===== src/rtl/simon_iter_engine_pkg.sv =====
// Shared constants, FSM state encoding and round-count helper for the
// iterative Simon engine and its round function.
package simon_iter_engine_pkg;

    localparam logic SIMON_MODE_64_128  = 1'b0;
    localparam logic SIMON_MODE_128_128 = 1'b1;

    localparam int SIMON_64_128_ROUNDS  = 44;
    localparam int SIMON_128_128_ROUNDS = 68;

    localparam int SIMON_64_WORD_W  = 32;
    localparam int SIMON_128_WORD_W = 64;

    typedef enum logic [1:0] {
        SIMON_ENG_IDLE,
        SIMON_ENG_LOAD,
        SIMON_ENG_RUN,
        SIMON_ENG_DONE
    } simon_eng_state_e;

    function automatic int simon_rounds(input logic mode);
        return (mode == SIMON_MODE_128_128) ? SIMON_128_128_ROUNDS : SIMON_64_128_ROUNDS;
    endfunction

endpackage


===== src/rtl/simon_round_fn.sv =====
// One combinational Simon round (encrypt or decrypt) for 32- or 64-bit words;
// in 32-bit mode everything above bit 31 is forced to zero.
module simon_round_fn
    import simon_iter_engine_pkg::*;
#(
    parameter int MAX_WORD_W = 64
) (
    input  logic                  mode,
    input  logic                  enc_dec,
    input  logic [MAX_WORD_W-1:0] x,
    input  logic [MAX_WORD_W-1:0] y,
    input  logic [MAX_WORD_W-1:0] k,
    output logic [MAX_WORD_W-1:0] x_nx,
    output logic [MAX_WORD_W-1:0] y_nx
);

    typedef logic [MAX_WORD_W-1:0]      word_t;
    typedef logic [SIMON_64_WORD_W-1:0] half_t;

    logic  wide;
    word_t mask;
    word_t km;

    assign wide = (MAX_WORD_W >= SIMON_128_WORD_W) && (mode == SIMON_MODE_128_128);

    function automatic word_t rotl(input word_t a, input int n, input logic wd);
        half_t a32;
        word_t r;
        a32 = a[SIMON_64_WORD_W-1:0];
        r = '0;
        r[SIMON_64_WORD_W-1:0] = (a32 << n) | (a32 >> (SIMON_64_WORD_W - n));
        if (wd) r = (a << n) | (a >> (MAX_WORD_W - n));
        return r;
    endfunction

    function automatic word_t simon_f(input word_t a, input logic wd);
        return (rotl(a, 1, wd) & rotl(a, 8, wd)) ^ rotl(a, 2, wd);
    endfunction

    always_comb begin
        mask = '0;
        mask[SIMON_64_WORD_W-1:0] = '1;
        if (wide) mask = '1;
        km = k & mask;
        if (enc_dec) begin
            x_nx = (y ^ simon_f(x, wide) ^ km) & mask;
            y_nx = x & mask;
        end else begin
            x_nx = y & mask;
            y_nx = (x ^ simon_f(y, wide) ^ km) & mask;
        end
    end

endmodule


===== src/rtl/simon_iter_engine.sv =====
// Iterative Simon 64/128 and 128/128 engine: one round per cycle, round keys
// fetched from an external expanded-key RAM with one cycle of read latency.
module simon_iter_engine
    import simon_iter_engine_pkg::*;
#(
    parameter int MAX_WORD_W  = 64,
    parameter int KEY_ADDR_W  = 7,
    parameter bit SUPPORT_128 = 1'b1
) (
    input  logic                  ck,
    input  logic                  rst,
    input  logic                  mode,
    input  logic                  enc_dec,
    input  logic [MAX_WORD_W-1:0] x_in,
    input  logic [MAX_WORD_W-1:0] y_in,
    input  logic                  in_valid,
    output logic                  in_ready,
    input  logic                  keys_valid,
    output logic [KEY_ADDR_W-1:0] key_addr,
    input  logic [MAX_WORD_W-1:0] key_data,
    output logic [MAX_WORD_W-1:0] x_out,
    output logic [MAX_WORD_W-1:0] y_out,
    output logic                  out_err,
    output logic                  out_valid,
    input  logic                  out_ready
);

    typedef logic [MAX_WORD_W-1:0] word_t;
    typedef logic [KEY_ADDR_W-1:0] addr_t;

    localparam bit HAS_128 = SUPPORT_128 && (MAX_WORD_W >= SIMON_128_WORD_W);

    simon_eng_state_e state, state_nx;

    logic  mode_r, enc_r, mode_eff, accept, unsup_in;
    word_t x_r, y_r, x_nx, y_nx, in_mask;
    addr_t rounds_r, rounds_in, cnt, addr_adv;

    assign unsup_in  = (mode == SIMON_MODE_128_128) && !HAS_128;
    assign in_ready  = !rst && (state == SIMON_ENG_IDLE) && keys_valid;
    assign accept    = in_valid && in_ready;
    assign out_valid = (state == SIMON_ENG_DONE);
    assign rounds_in = addr_t'(simon_rounds(mode));
    assign mode_eff  = HAS_128 ? mode_r : SIMON_MODE_64_128;

    always_comb begin
        in_mask = '0;
        in_mask[SIMON_64_WORD_W-1:0] = '1;
        if (mode == SIMON_MODE_128_128 && HAS_128) in_mask = '1;
    end

    // The prefetch after the last round is never used, so saturate at either end.
    always_comb begin
        addr_adv = key_addr;
        if (enc_r) begin
            if (key_addr != rounds_r - addr_t'(1)) addr_adv = key_addr + addr_t'(1);
        end else begin
            if (key_addr != '0) addr_adv = key_addr - addr_t'(1);
        end
    end

    simon_round_fn #(
        .MAX_WORD_W(MAX_WORD_W)
    ) u_round (
        .mode   (mode_eff),
        .enc_dec(enc_r),
        .x      (x_r),
        .y      (y_r),
        .k      (key_data),
        .x_nx   (x_nx),
        .y_nx   (y_nx)
    );

    always_ff @(posedge ck) begin
        if (rst) state <= SIMON_ENG_IDLE;
        else     state <= state_nx;
    end

    always_comb begin
        state_nx = state;
        case (state)
            SIMON_ENG_IDLE: if (accept) state_nx = unsup_in ? SIMON_ENG_DONE : SIMON_ENG_LOAD;
            SIMON_ENG_LOAD: state_nx = SIMON_ENG_RUN;
            SIMON_ENG_RUN:  if (cnt == addr_t'(1)) state_nx = SIMON_ENG_DONE;
            SIMON_ENG_DONE: if (out_ready) state_nx = SIMON_ENG_IDLE;
            default:        state_nx = SIMON_ENG_IDLE;
        endcase
    end

    always_ff @(posedge ck) begin
        if (rst) begin
            key_addr <= '0;
            cnt      <= '0;
            out_err  <= 1'b0;
            x_out    <= '0;
            y_out    <= '0;
        end else begin
            case (state)
                SIMON_ENG_IDLE: if (accept) begin
                    out_err  <= unsup_in;
                    x_out    <= '0;
                    y_out    <= '0;
                    key_addr <= (enc_dec || unsup_in) ? '0 : rounds_in - addr_t'(1);
                end
                SIMON_ENG_LOAD: begin
                    key_addr <= addr_adv;
                    cnt      <= rounds_r;
                end
                SIMON_ENG_RUN: begin
                    key_addr <= addr_adv;
                    cnt      <= cnt - addr_t'(1);
                    if (cnt == addr_t'(1)) begin
                        x_out <= x_nx;
                        y_out <= y_nx;
                    end
                end
                SIMON_ENG_DONE: if (out_ready) out_err <= 1'b0;
                default: ;
            endcase
        end
    end

    // Block state carries no reset; it is reloaded on every accept.
    always_ff @(posedge ck) begin
        if (accept) begin
            mode_r   <= mode;
            enc_r    <= enc_dec;
            rounds_r <= rounds_in;
            x_r      <= x_in & in_mask;
            y_r      <= y_in & in_mask;
        end else if (state == SIMON_ENG_RUN) begin
            x_r <= x_nx;
            y_r <= y_nx;
        end
    end

endmodule


===== config.mk =====
export PLATFORM = ihp-sg13g2
export DESIGN_NAME = simon_iter_engine
export DESIGN_NICKNAME = d
export VERILOG_FILES = /design/src/rtl/simon_iter_engine_pkg.sv /design/src/rtl/simon_round_fn.sv /design/src/rtl/simon_iter_engine.sv
export SDC_FILE = /design/constraint.sdc
export NUM_CORES = 1
export LEC_CHECK = 0
export BUFFER_PORTS_ARGS = -buffer_cell sg13g2_buf_2
export CORE_ASPECT_RATIO = 1.5
export CORE_MARGIN = 20
export CORE_UTILIZATION = 57
export DETAILED_ROUTE_END_ITERATION = 7
export PLACE_DENSITY = 0.82
export SLEW_MARGIN = 20
export SYNTH_ARGS = -nofsm -noshare
export SYNTH_HDL_FRONTEND = slang
export SYNTH_SLANG_ARGS = --single-unit

===== constraint.sdc =====
create_clock -name ck -period 1.62 [get_ports ck]
set_input_delay 0.162 -clock ck [delete_from_list [all_inputs] [get_ports ck]]
set_output_delay 0.162 -clock ck [all_outputs]
set_load 0.1 [all_outputs]

==> flow_metrics.env, run 1 <==
export IMPL_cts_tree="built"
export IMPL_std_cell_rows=74
export IMPL_outcome="finished, final reports clean"
export IMPL_timing_setup_tns_ps=0
export IMPL_die_w_um=229
export IMPL_fmaxAchievable_ghz=0.656
export IMPL_path_class="reg2reg"
export IMPL_cts_inserted_buffers=44
export IMPL_ys_ff_latch=275
export IMPL_synth_top_cell_area_share=0.442
export IMPL_drive_above_1_share=0.174
export IMPL_io_pin_count=337
export IMPL_antenna_found_initial=0
export IMPL_worstMarginPinSlew_ps=304
export IMPL_synth_cell_types=35
export IMPL_synthSimpleGateAreaFrac=0.167
export IMPL_chipHeight_um=323
export IMPL_drv_slew=0
export IMPL_clkTransAtPathRegs_ps=20
export IMPL_final_nets=2729
export IMPL_vdd_ir_drop_max_mv=13.3
export IMPL_critPathCaptureType="flip-flop"
export IMPL_dieArea_um2=74000
export IMPL_max_cap_viol_count=0
export IMPL_synth_xor_area_share=0.181
export IMPL_final_min_clock_period_ps=1520
export IMPL_dpl_worst_slack_ps=117
export IMPL_synthTopCellsByArea="dfrbpq_1 (44%), xnor2_1 (15%), nand2_1 (8.7%), o21ai_1 (6.3%), buf_1 (4.5%)"
export IMPL_clk_latency_ps=270
export IMPL_avgSynthCellArea_um2=15.6
export IMPL_yosys_top_cells_count="nand2_1 (367), xnor2_1 (306), dfrbpq_1 (275), o21ai_1 (210), buf_1 (187)"
export IMPL_finalWorstSetupSlack_ps=95.9
export IMPL_p_per_area_nw_per_um2=614
export IMPL_ys_seq_area_frac=0.442
export IMPL_fin_crit_sh=0.941
export IMPL_grt_max_degree=9
export IMPL_drcViolationCount=0
export IMPL_final_core_util=0.700
export IMPL_setup_viol=0
export IMPL_synth_comb_area_leader="XOR/XNOR gates"
export IMPL_max_stage_delay_ps=240
export IMPL_slew_headroom=0.879
export IMPL_drtIter0Drc=1148
export IMPL_vias=15400
export IMPL_leakagePower_nw=1230
export IMPL_hold_ws_ps=47.6
export IMPL_post_drt_wl_per_cell_um=31.9
export IMPL_clk_path_buf_depth=3
export IMPL_antenna_left=0
export IMPL_yosysMostFrequentCell="nand2_1"
export IMPL_path_cells="nor4_2, nand4_1, buf_2, a21oi_2, nand2_2, buf_4, buf_1, o21ai_1"
export IMPL_syn_cell_area_um2=30500
export IMPL_startpoint_type="flip-flop"
export IMPL_core_um2=52800
export IMPL_n_tap_cell=0
export IMPL_postCtsHoldBufs=0
export IMPL_grt_pass1_wl_um=116000
export IMPL_muxShareOfSynthArea=0.0107
export IMPL_power_total_mw=22.7
export IMPL_wl_um=80800
export IMPL_clock_skew_ps=6.91
export IMPL_htree_num_levels=3
export IMPL_gp_congestion=0.570
export IMPL_crit_fanout=8
export IMPL_start_util=0.578
export IMPL_ys_warn_count=1
export IMPL_place_port_buffers=335
export IMPL_hpwl_um=66600
export IMPL_firstDrtPassIters=5
export IMPL_worstPathArrival_ps=1650
export IMPL_gr_total_overflow=0
export IMPL_drv_fanout=0
export IMPL_synthCells=1956
export IMPL_yosysTopAreaCell="dfrbpq_1"
export IMPL_hp_class="in2reg"
export IMPL_grt_use_total=0.141
export IMPL_hold_viol=0
export IMPL_diodes=0
export IMPL_synthToLayoutAreaGrowth_pct=21.2
export IMPL_critPathRequiredTime_ps=1740
export IMPL_root_buffer="buf_16"
export IMPL_synth_compound_area_frac=0.119
export IMPL_synth_ff_type="dfrbpq_1"
export IMPL_cp_slowest_cell="nor4_2"
export IMPL_grt_pass1_vias=14700
export IMPL_cts_sinks=275
export IMPL_vias_per_cell=6.07
==> power by group <==
| group | total [mW] | internal [mW] | switching (mW) |
|---|---|---|---|
| Combinational | 4.51 | 2.09 | 2.42 |
| Sequential | 11.5 | 10.4 | 1.17 |
| Clock | 6.63 | 4.49 | 2.15 |
| Total | 22.7 | 16.9 | 5.74 |
==> logic make-up after synthesis <==
family | after synthesis
XOR/XNOR | 379
buffers and inverters | 271
other | 2
AO/OA/AOI/OAI | 368
AND/OR/NAND/NOR | 643
multiplexers | 18
flip-flops | 275
==> cell type report <==
| type | count | area (um^2) |
|---|---|---|
| clock buffer | 50 | 2270 |
| fill | 2482 | 15800 |
| inverter | 7 | 39.9 |
| multi-input combinational | 1408 | 14500 |
| sequential | 275 | 13500 |
| tie | 276 | 2000 |
| timing repair buffer | 518 | 4610 |
==> placed cells by master (no fill, tap or decap), types with 13 or more instances in the layout <==
cell      count
buf_2       370
nand2_1     367
xnor2_1     306
dfrbpq_1    275
tiehi       275
o21ai_1     210
buf_1       133
a22oi_1     120
nand3_1     104
nor2_1       99
xor2_1       73
buf_16       50
a21oi_1      20
and2_1       19
mux2_1       18
a21o_1       15
nor3_1       13
==> per-layer routing <==
layer   up-vias  global-route usage  routed length, um  share of wire
Metal5        -                   0                 26        0.00032
Metal4        6              0.0168               7400          0.092
Metal3      795               0.194              32200           0.40
Metal2     7092               0.373              41200           0.51
Metal1     7482                   -                  -              -
==> worst max-delay path: cells and delay by family (launching register included) <==
kind	cells	cell delay, ps
flops	1	220
simple gates	3	500
compound gates	2	260
buf+inv	3	400
==> final timing paths <==
kind	from	end	slack, ps	cells past startpoint
setup / recovery	cnt[3]	x_out[29]	100	8
hold / removal	out_ready	state[1]	50	2
setup reg to reg	cnt[3]	x_out[29]	100	8
hold reg to reg	x_out[38]	x_out[38]	280	2
==> repair_timing <==
item,4_1_cts,5_1_grt
setup endpoints to repair,0,25
resized for setup,0,2
setup buffers,0,1
==> per-stage QoR <==
| stage | instances | cell area, um^2 |
|---|---|---|
| 2_1_floorplan | 2230 | 32500 |
| 3_3_place_gp | 2483 | 34700 |
| 3_5_place_dp | 2483 | 34700 |
| 4_1_cts | 2533 | 36900 |
| 5_1_grt | 2534 | 36900 |
| 6_report | 2534 | 36900 |
==> sequential cells by signal (all words and copies together) (netlist names) <==
signal	count
x_out	64
x_r	64
y_out	64
y_r	64
cnt	7
key_addr	7
state	2
enc_r	1
mode_eff	1
rounds_r	1
No activity file was read; power rests on OpenSTA's default activity.
==> run 2, diff against run 1 <==
--- a/config.mk
+++ b/config.mk
@@ -5,12 +5,12 @@
 export SDC_FILE = /design/constraint.sdc
 export NUM_CORES = 1
 export LEC_CHECK = 0
+export ABC_AREA = 1
 export BUFFER_PORTS_ARGS = -buffer_cell sg13g2_buf_2
 export CORE_ASPECT_RATIO = 1.5
-export CORE_MARGIN = 20
-export CORE_UTILIZATION = 57
+export CORE_UTILIZATION = 59
 export DETAILED_ROUTE_END_ITERATION = 7
-export PLACE_DENSITY = 0.82
+export PLACE_DENSITY = 0.84
 export SLEW_MARGIN = 20
 export SYNTH_ARGS = -nofsm -noshare
 export SYNTH_HDL_FRONTEND = slang
==> flow_metrics.env, run 2 <==
export IMPL_outcome="finished, final reports clean"
export IMPL_crit_cells=11
export IMPL_hold_viol=0
export IMPL_cts_inserted_buffers=44
export IMPL_grt_pass1_vias=18800
export IMPL_r2r_start="mode_eff"
export IMPL_synthCells=2559
export IMPL_vdd_ir_drop_max_mv=31.5
export IMPL_wl_um=92300
export IMPL_gp_congestion=0.577
export IMPL_clkTransAtPathRegs_ps=30
export IMPL_synth_ff_type="dfrbpq_1"
export IMPL_vias=19800
export IMPL_layout_commonest_cell="nand2_1"
export IMPL_switching_share=0.413
export IMPL_avgSynthCellArea_um2=13.5
export IMPL_clock_skew_ps=11.1
export IMPL_cp_top_family="buffers and inverters"
export IMPL_worstPathArrival_ps=1670
export IMPL_synthTopCellsByArea="dfrbpq_1 (39%), nand2_1 (12%), a21oi_1 (8.4%), nand3_1 (7.6%), xnor2_1 (5.0%)"
export IMPL_multiInputGateArea_um2=17500
export IMPL_switchingPower_mw=16.1
export IMPL_r2r_cells=11
export IMPL_seq_area_um2=13500
export IMPL_clk_latency_ps=270
export IMPL_crit_fanout=8
export IMPL_yosysTopAreaCell="dfrbpq_1"
export IMPL_fmaxAchievable_ghz=0.657
export IMPL_cp_common_cell="nand2_1"
export IMPL_diodes=0
export IMPL_cp_slowest_cell="dfrbpq_2"
export IMPL_max_stage_delay_ps=240
export IMPL_min_path_cells=2
export IMPL_postCtsHoldBufs=0
export IMPL_timing_setup_tns_ps=0
export IMPL_clk_path_buf_depth=3
export IMPL_n_tap_cell=0
export IMPL_worstMarginPinSlew_ps=380
export IMPL_drcViolationCount=0
export IMPL_p_per_area_nw_per_um2=945
export IMPL_post_drt_wl_per_cell_um=28.8
export IMPL_drv_fanout=0
export IMPL_die_w_um=233
export IMPL_hp_start="rst"
export IMPL_place_port_buffers=335
export IMPL_final_min_clock_period_ps=1520
export IMPL_seqPwrFrac=0.394
export IMPL_cts_sinks=275
export IMPL_setup_viol=0
export IMPL_ys_warn_count=1
export IMPL_regToRegEndpoint="y_out[33]"
export IMPL_synth_top_cell_area_share=0.389
export IMPL_design_area_um2=41300
export IMPL_internal_power_mw=22.9
export IMPL_final_cell_mix="nand2_1 (587), buf_2 (383), a21oi_1 (319)"
export IMPL_grt_pass1_wl_um=137000
export IMPL_startpoint_type="flip-flop"
export IMPL_critPathRequiredTime_ps=1760
export IMPL_critPathCaptureType="flip-flop"
export IMPL_synthToLayoutAreaGrowth_pct=19.2
export IMPL_synth_cell_types=32
export IMPL_cts_tree="built"
export IMPL_drive_above_1_share=0.164
export IMPL_antenna_left=0
export IMPL_comb_power_share=0.434
export IMPL_power_frac_clock=0.171
export IMPL_start_util=0.596
export IMPL_grt_max_degree=9
export IMPL_root_buffer="buf_16"
export IMPL_leakagePower_nw=1310
export IMPL_hpwl_um=75900
export IMPL_htree_num_levels=3
export IMPL_core_um2=58200
export IMPL_std_cell_rows=78
export IMPL_ys_ff_latch=275
export IMPL_path_cells="buf_8, buf_1, buf_2, nand3_1, o21ai_1, xnor2_1, nand2_1, nand2_1, nand2_1, nand2_1, a21oi_1"
export IMPL_dpl_worst_slack_ps=-27.0
export IMPL_syn_cell_area_um2=34700
export IMPL_path_class="reg2reg"
export IMPL_gr_total_overflow=0
export IMPL_chipHeight_um=332
export IMPL_grt_use_total=0.153
export IMPL_fin_crit_sh=0.940
export IMPL_yosys_top_cells_count="nand2_1 (587), a21oi_1 (321), nand3_1 (291), dfrbpq_1 (275), buf_1 (166)"
export IMPL_io_pin_count=337
export IMPL_reg2reg_slack_ps=100
export IMPL_vias_per_cell=6.17
export IMPL_final_core_util=0.710
export IMPL_antenna_found_initial=0
export IMPL_ys_seq_area_frac=0.389
export IMPL_finalWorstSetupSlack_ps=97.9
export IMPL_firstDrtPassIters=5
export IMPL_place_area_um2=38900
export IMPL_slew_headroom=0.848
export IMPL_yosysMostFrequentCell="nand2_1"
export IMPL_nFillCells=2818
export IMPL_drtIter0Drc=1545
export IMPL_critPathBufInv=3
export IMPL_final_nets=3401
export IMPL_max_cap_viol_count=0
export IMPL_dieArea_um2=77300
export IMPL_drv_slew=0
export IMPL_min_to="state[1]"
export IMPL_hp_class="in2reg"
run 2: cell families after synthesis:
logic type	after synthesis	synth area share
compound gates	544	0.151
xor+xnor	181	0.0758
buf+inv	392	0.106
flops	275	0.389
other cells	2	0.000419
simple gates	1165	0.278
run 2: power by group through the flow:
| stage | clock network [mW] | logic (mW) | registers (mW) |
|---|---|---|---|
| detailed placement | 0 | 16.5 | 15.4 |
| global route | 6.94 | 18.2 | 15.7 |
| CTS | 6.69 | 16.6 | 15.3 |
| floorplan | 0 | 11.8 | 16.2 |
| finish | 6.69 | 16.9 | 15.4 |
| global placement | 0 | 15.9 | 15.3 |
run 2: worst register-to-register path, stage by stage, from the launching register on:
cell	delay [ps]
dfrbpq_2	240
buf_8	110
buf_1	150
buf_2	140
nand3_1	120
o21ai_1	160
xnor2_1	150
nand2_1	70
nand2_1	40
nand2_1	100
nand2_1	60
a21oi_1	50
run 2: worst max-delay path by stage:
| stage | from | slack (ps) | to |
|---|---|---|---|
| finish | mode_eff | 100 | y_out[33] |
| global route | state[1] | -2 | y_out[43] |
| CTS | state[1] | 20 | y_out[6] |
| detailed placement | state[1] | -30 | x_r[18] |
| global placement | keys_valid | 40 | x_r[20] |
| floorplan | state[1] | -190 | x_out[0] |
run 2: what timing repair did:
| item | in CTS | in global routing |
|---|---|---|
| setup buffers | 0 | 4 |
| pin swaps | 0 | 5 |
| hold endpoints to repair | 0 | 0 |
| endpoints found under the setup margin | 18 | 127 |
| resized for setup | 1 | 18 |
run 2: area by class of cell:
cell class              instances  share of cell area
multi-input cells            1890               0.425
flip-flops and latches        275               0.326
repair buffers                592               0.129
clock buffers                  50              0.0549
tie cells                     276              0.0485
inverters                     123              0.0169
run 2: through the flow:
stage	cells	total power [mW]	hold WS, ps
6_report	3206	39.0	86.1
4_1_cts	3202	38.6	47.4
5_1_grt	3206	40.8	42.2
2_1_floorplan	2833	28.0	247
3_3_place_gp	3152	31.2	262
3_5_place_dp	3152	31.8	277
run 2: layer usage:
| layer | routed length (um) | vias up | GRT usage |
|---|---|---|---|
| Metal4 | 11100 | 12 | 0.0301 |
| Metal3 | 35600 | 1272 | 0.206 |
| Metal2 | 45500 | 8869 | 0.401 |
| Metal1 | - | 9640 | - |
| Metal5 | 134 | - | 0.0000448 |
==> run 3, diff against run 2 <==
--- a/config.mk
+++ b/config.mk
@@ -11,7 +11,7 @@
 export CORE_UTILIZATION = 59
 export DETAILED_ROUTE_END_ITERATION = 7
 export PLACE_DENSITY = 0.84
-export SLEW_MARGIN = 20
+export RECOVER_POWER = 100
 export SYNTH_ARGS = -nofsm -noshare
 export SYNTH_HDL_FRONTEND = slang
 export SYNTH_SLANG_ARGS = --single-unit
==> flow_metrics.env, run 3 (synthesis results as in run 2) <==
export IMPL_outcome="finished, final reports clean"
export IMPL_setup_viol=0
export IMPL_comb_power_share=0.431
export IMPL_cp_common_cell="nand3_1"
export IMPL_firstDrtPassIters=5
export IMPL_grt_pass1_vias=18800
export IMPL_startpoint_type="flip-flop"
export IMPL_clkTransAtPathRegs_ps=30
export IMPL_max_stage_delay_ps=240
export IMPL_fmaxAchievable_ghz=0.658
export IMPL_postCtsHoldBufs=0
export IMPL_cp_slowest_cell="dfrbpq_2"
export IMPL_vias=19900
export IMPL_slew_headroom=0.797
export IMPL_die_w_um=233
export IMPL_drv_fanout=0
export IMPL_final_core_util=0.706
export IMPL_clk_path_buf_depth=3
export IMPL_seqPwrFrac=0.396
export IMPL_root_buffer="buf_16"
export IMPL_fin_crit_sh=0.938
export IMPL_path_class="reg2reg"
export IMPL_gp_congestion=0.577
export IMPL_switching_share=0.415
export IMPL_wl_metal4_um=11100
export IMPL_std_cell_rows=78
export IMPL_layout_commonest_cell="nand2_1"
export IMPL_clk_latency_ps=270
export IMPL_hp_class="in2reg"
export IMPL_crit_fanout=8
export IMPL_critPathBufInv=3
export IMPL_min_path_cells=2
export IMPL_reg2reg_slack_ps=100
export IMPL_cts_sinks=275
export IMPL_io_pin_count=337
export IMPL_r2r_start="mode_eff"
export IMPL_power_total_mw=38.8
export IMPL_drive_above_1_share=0.120
export IMPL_n_tap_cell=0
export IMPL_drv_slew=0
export IMPL_wl_metal3_um=35500
export IMPL_antenna_left=0
export IMPL_path_cells="buf_4, buf_1, nand2_1, inv_1, nand3_1, nand3_1, nand3_1, xnor2_1, nand2_1, a21oi_1"
export IMPL_final_nets=3401
export IMPL_start_util=0.596
export IMPL_power_frac_clock=0.173
export IMPL_r2r_cells=10
export IMPL_internal_power_mw=22.7
export IMPL_worstMarginPinSlew_ps=510
export IMPL_final_cell_mix="nand2_1 (587), buf_1 (324), a21oi_1 (319)"
export IMPL_critPathRequiredTime_ps=1760
export IMPL_cts_tree="built"
export IMPL_clock_skew_ps=10.9
export IMPL_regToRegEndpoint="y_out[60]"
export IMPL_diodes=0
export IMPL_drcViolationCount=0
export IMPL_htree_num_levels=3
export IMPL_min_to="state[1]"
export IMPL_place_port_buffers=335
export IMPL_wl_um=92200
export IMPL_vias_per_cell=6.20
export IMPL_gr_total_overflow=0
export IMPL_timing_setup_tns_ps=0
export IMPL_cp_top_family="simple AND/OR/NAND/NOR gates"
export IMPL_leakagePower_nw=1300
export IMPL_critPathCaptureType="flip-flop"
export IMPL_vdd_ir_drop_max_mv=31.5
export IMPL_post_drt_wl_per_cell_um=28.8
export IMPL_p_per_area_nw_per_um2=944
export IMPL_cts_inserted_buffers=44
export IMPL_dieArea_um2=77300
export IMPL_grt_max_degree=9
export IMPL_final_min_clock_period_ps=1520
export IMPL_switchingPower_mw=16.1
export IMPL_grt_use_total=0.153
export IMPL_antenna_found_initial=0
export IMPL_metal2_length_um=45200
export IMPL_hpwl_um=75900
export IMPL_chipHeight_um=332
export IMPL_max_cap_viol_count=0
export IMPL_hp_start="rst"
export IMPL_synthToLayoutAreaGrowth_pct=18.4
export IMPL_worstPathArrival_ps=1660
export IMPL_drtIter0Drc=1573
export IMPL_grt_pass1_wl_um=137000
export IMPL_hold_viol=0
export IMPL_core_um2=58200
run 3: cell count changes in the layout (fill, tap and decap cells not counted):
cell / before / now
buf_1: 185 / 324
buf_2: 383 / 244
inv_1: 117 / 118
inv_2: 3 / 2
nor2_1: 119 / 120
nor2_2: 7 / 6
run 3: power by group through the flow:
stage          registers, mW  logic [mW]  clock network [mW]
6_report                15.3        16.7                6.69
5_1_grt                 15.7        18.0                6.94
4_1_cts                 15.3        16.6                6.69
3_5_place_dp            15.4        16.5                   0
3_3_place_gp            15.3        15.9                   0
2_1_floorplan           16.2        11.8                   0
run 3: what timing repair did:
action | in CTS | in global routing
setup endpoints to repair | 18 | 127
gates cloned | 0 | 0
pin swaps | 0 | 5
setup buffers | 0 | 4
resized for setup | 1 | 18
run 3: per-stage QoR:
| step | hold WS, ps | instances | area [um^2] | setup WS, ps |
|---|---|---|---|---|
| global placement | 262 | 3152 | 38900 | 41.4 |
| CTS | 47.4 | 3202 | 41200 | 19.6 |
| global route | 42.2 | 3206 | 41000 | -1.33 |
| finish | 85.7 | 3206 | 41000 | 100 |
| detailed placement | 277 | 3152 | 38900 | -27.0 |
| floorplan | 247 | 2833 | 36600 | -191 |
run 3: routing by layer:
metal | global-route usage | share of wire
Metal2 | 0.401 | 0.49
Metal3 | 0.206 | 0.39
Metal4 | 0.0301 | 0.12
Metal5 | 0.0000448 | 0.0034
run 3: worst max-delay path by stage:
stage                          start        end  slack (ps)  depth (start not counted)
after floorplan             state[1]   x_out[0]        -190                         14
after global placement    keys_valid    x_r[20]          40                         10
after detailed placement    state[1]    x_r[18]         -30                         10
after CTS                   state[1]   y_out[6]          20                         12
after global routing        mode_eff    x_r[34]          -1                         12
final                       mode_eff  y_out[60]         100                         10
run 3: cell type report:
class	instances	area, um^2
flip-flops and latches	275	13500
repair buffers	592	5070
inverters	123	697
clock buffers	50	2270
tie cells	276	2000
fillers	2894	17100
multi-input cells	1890	17500
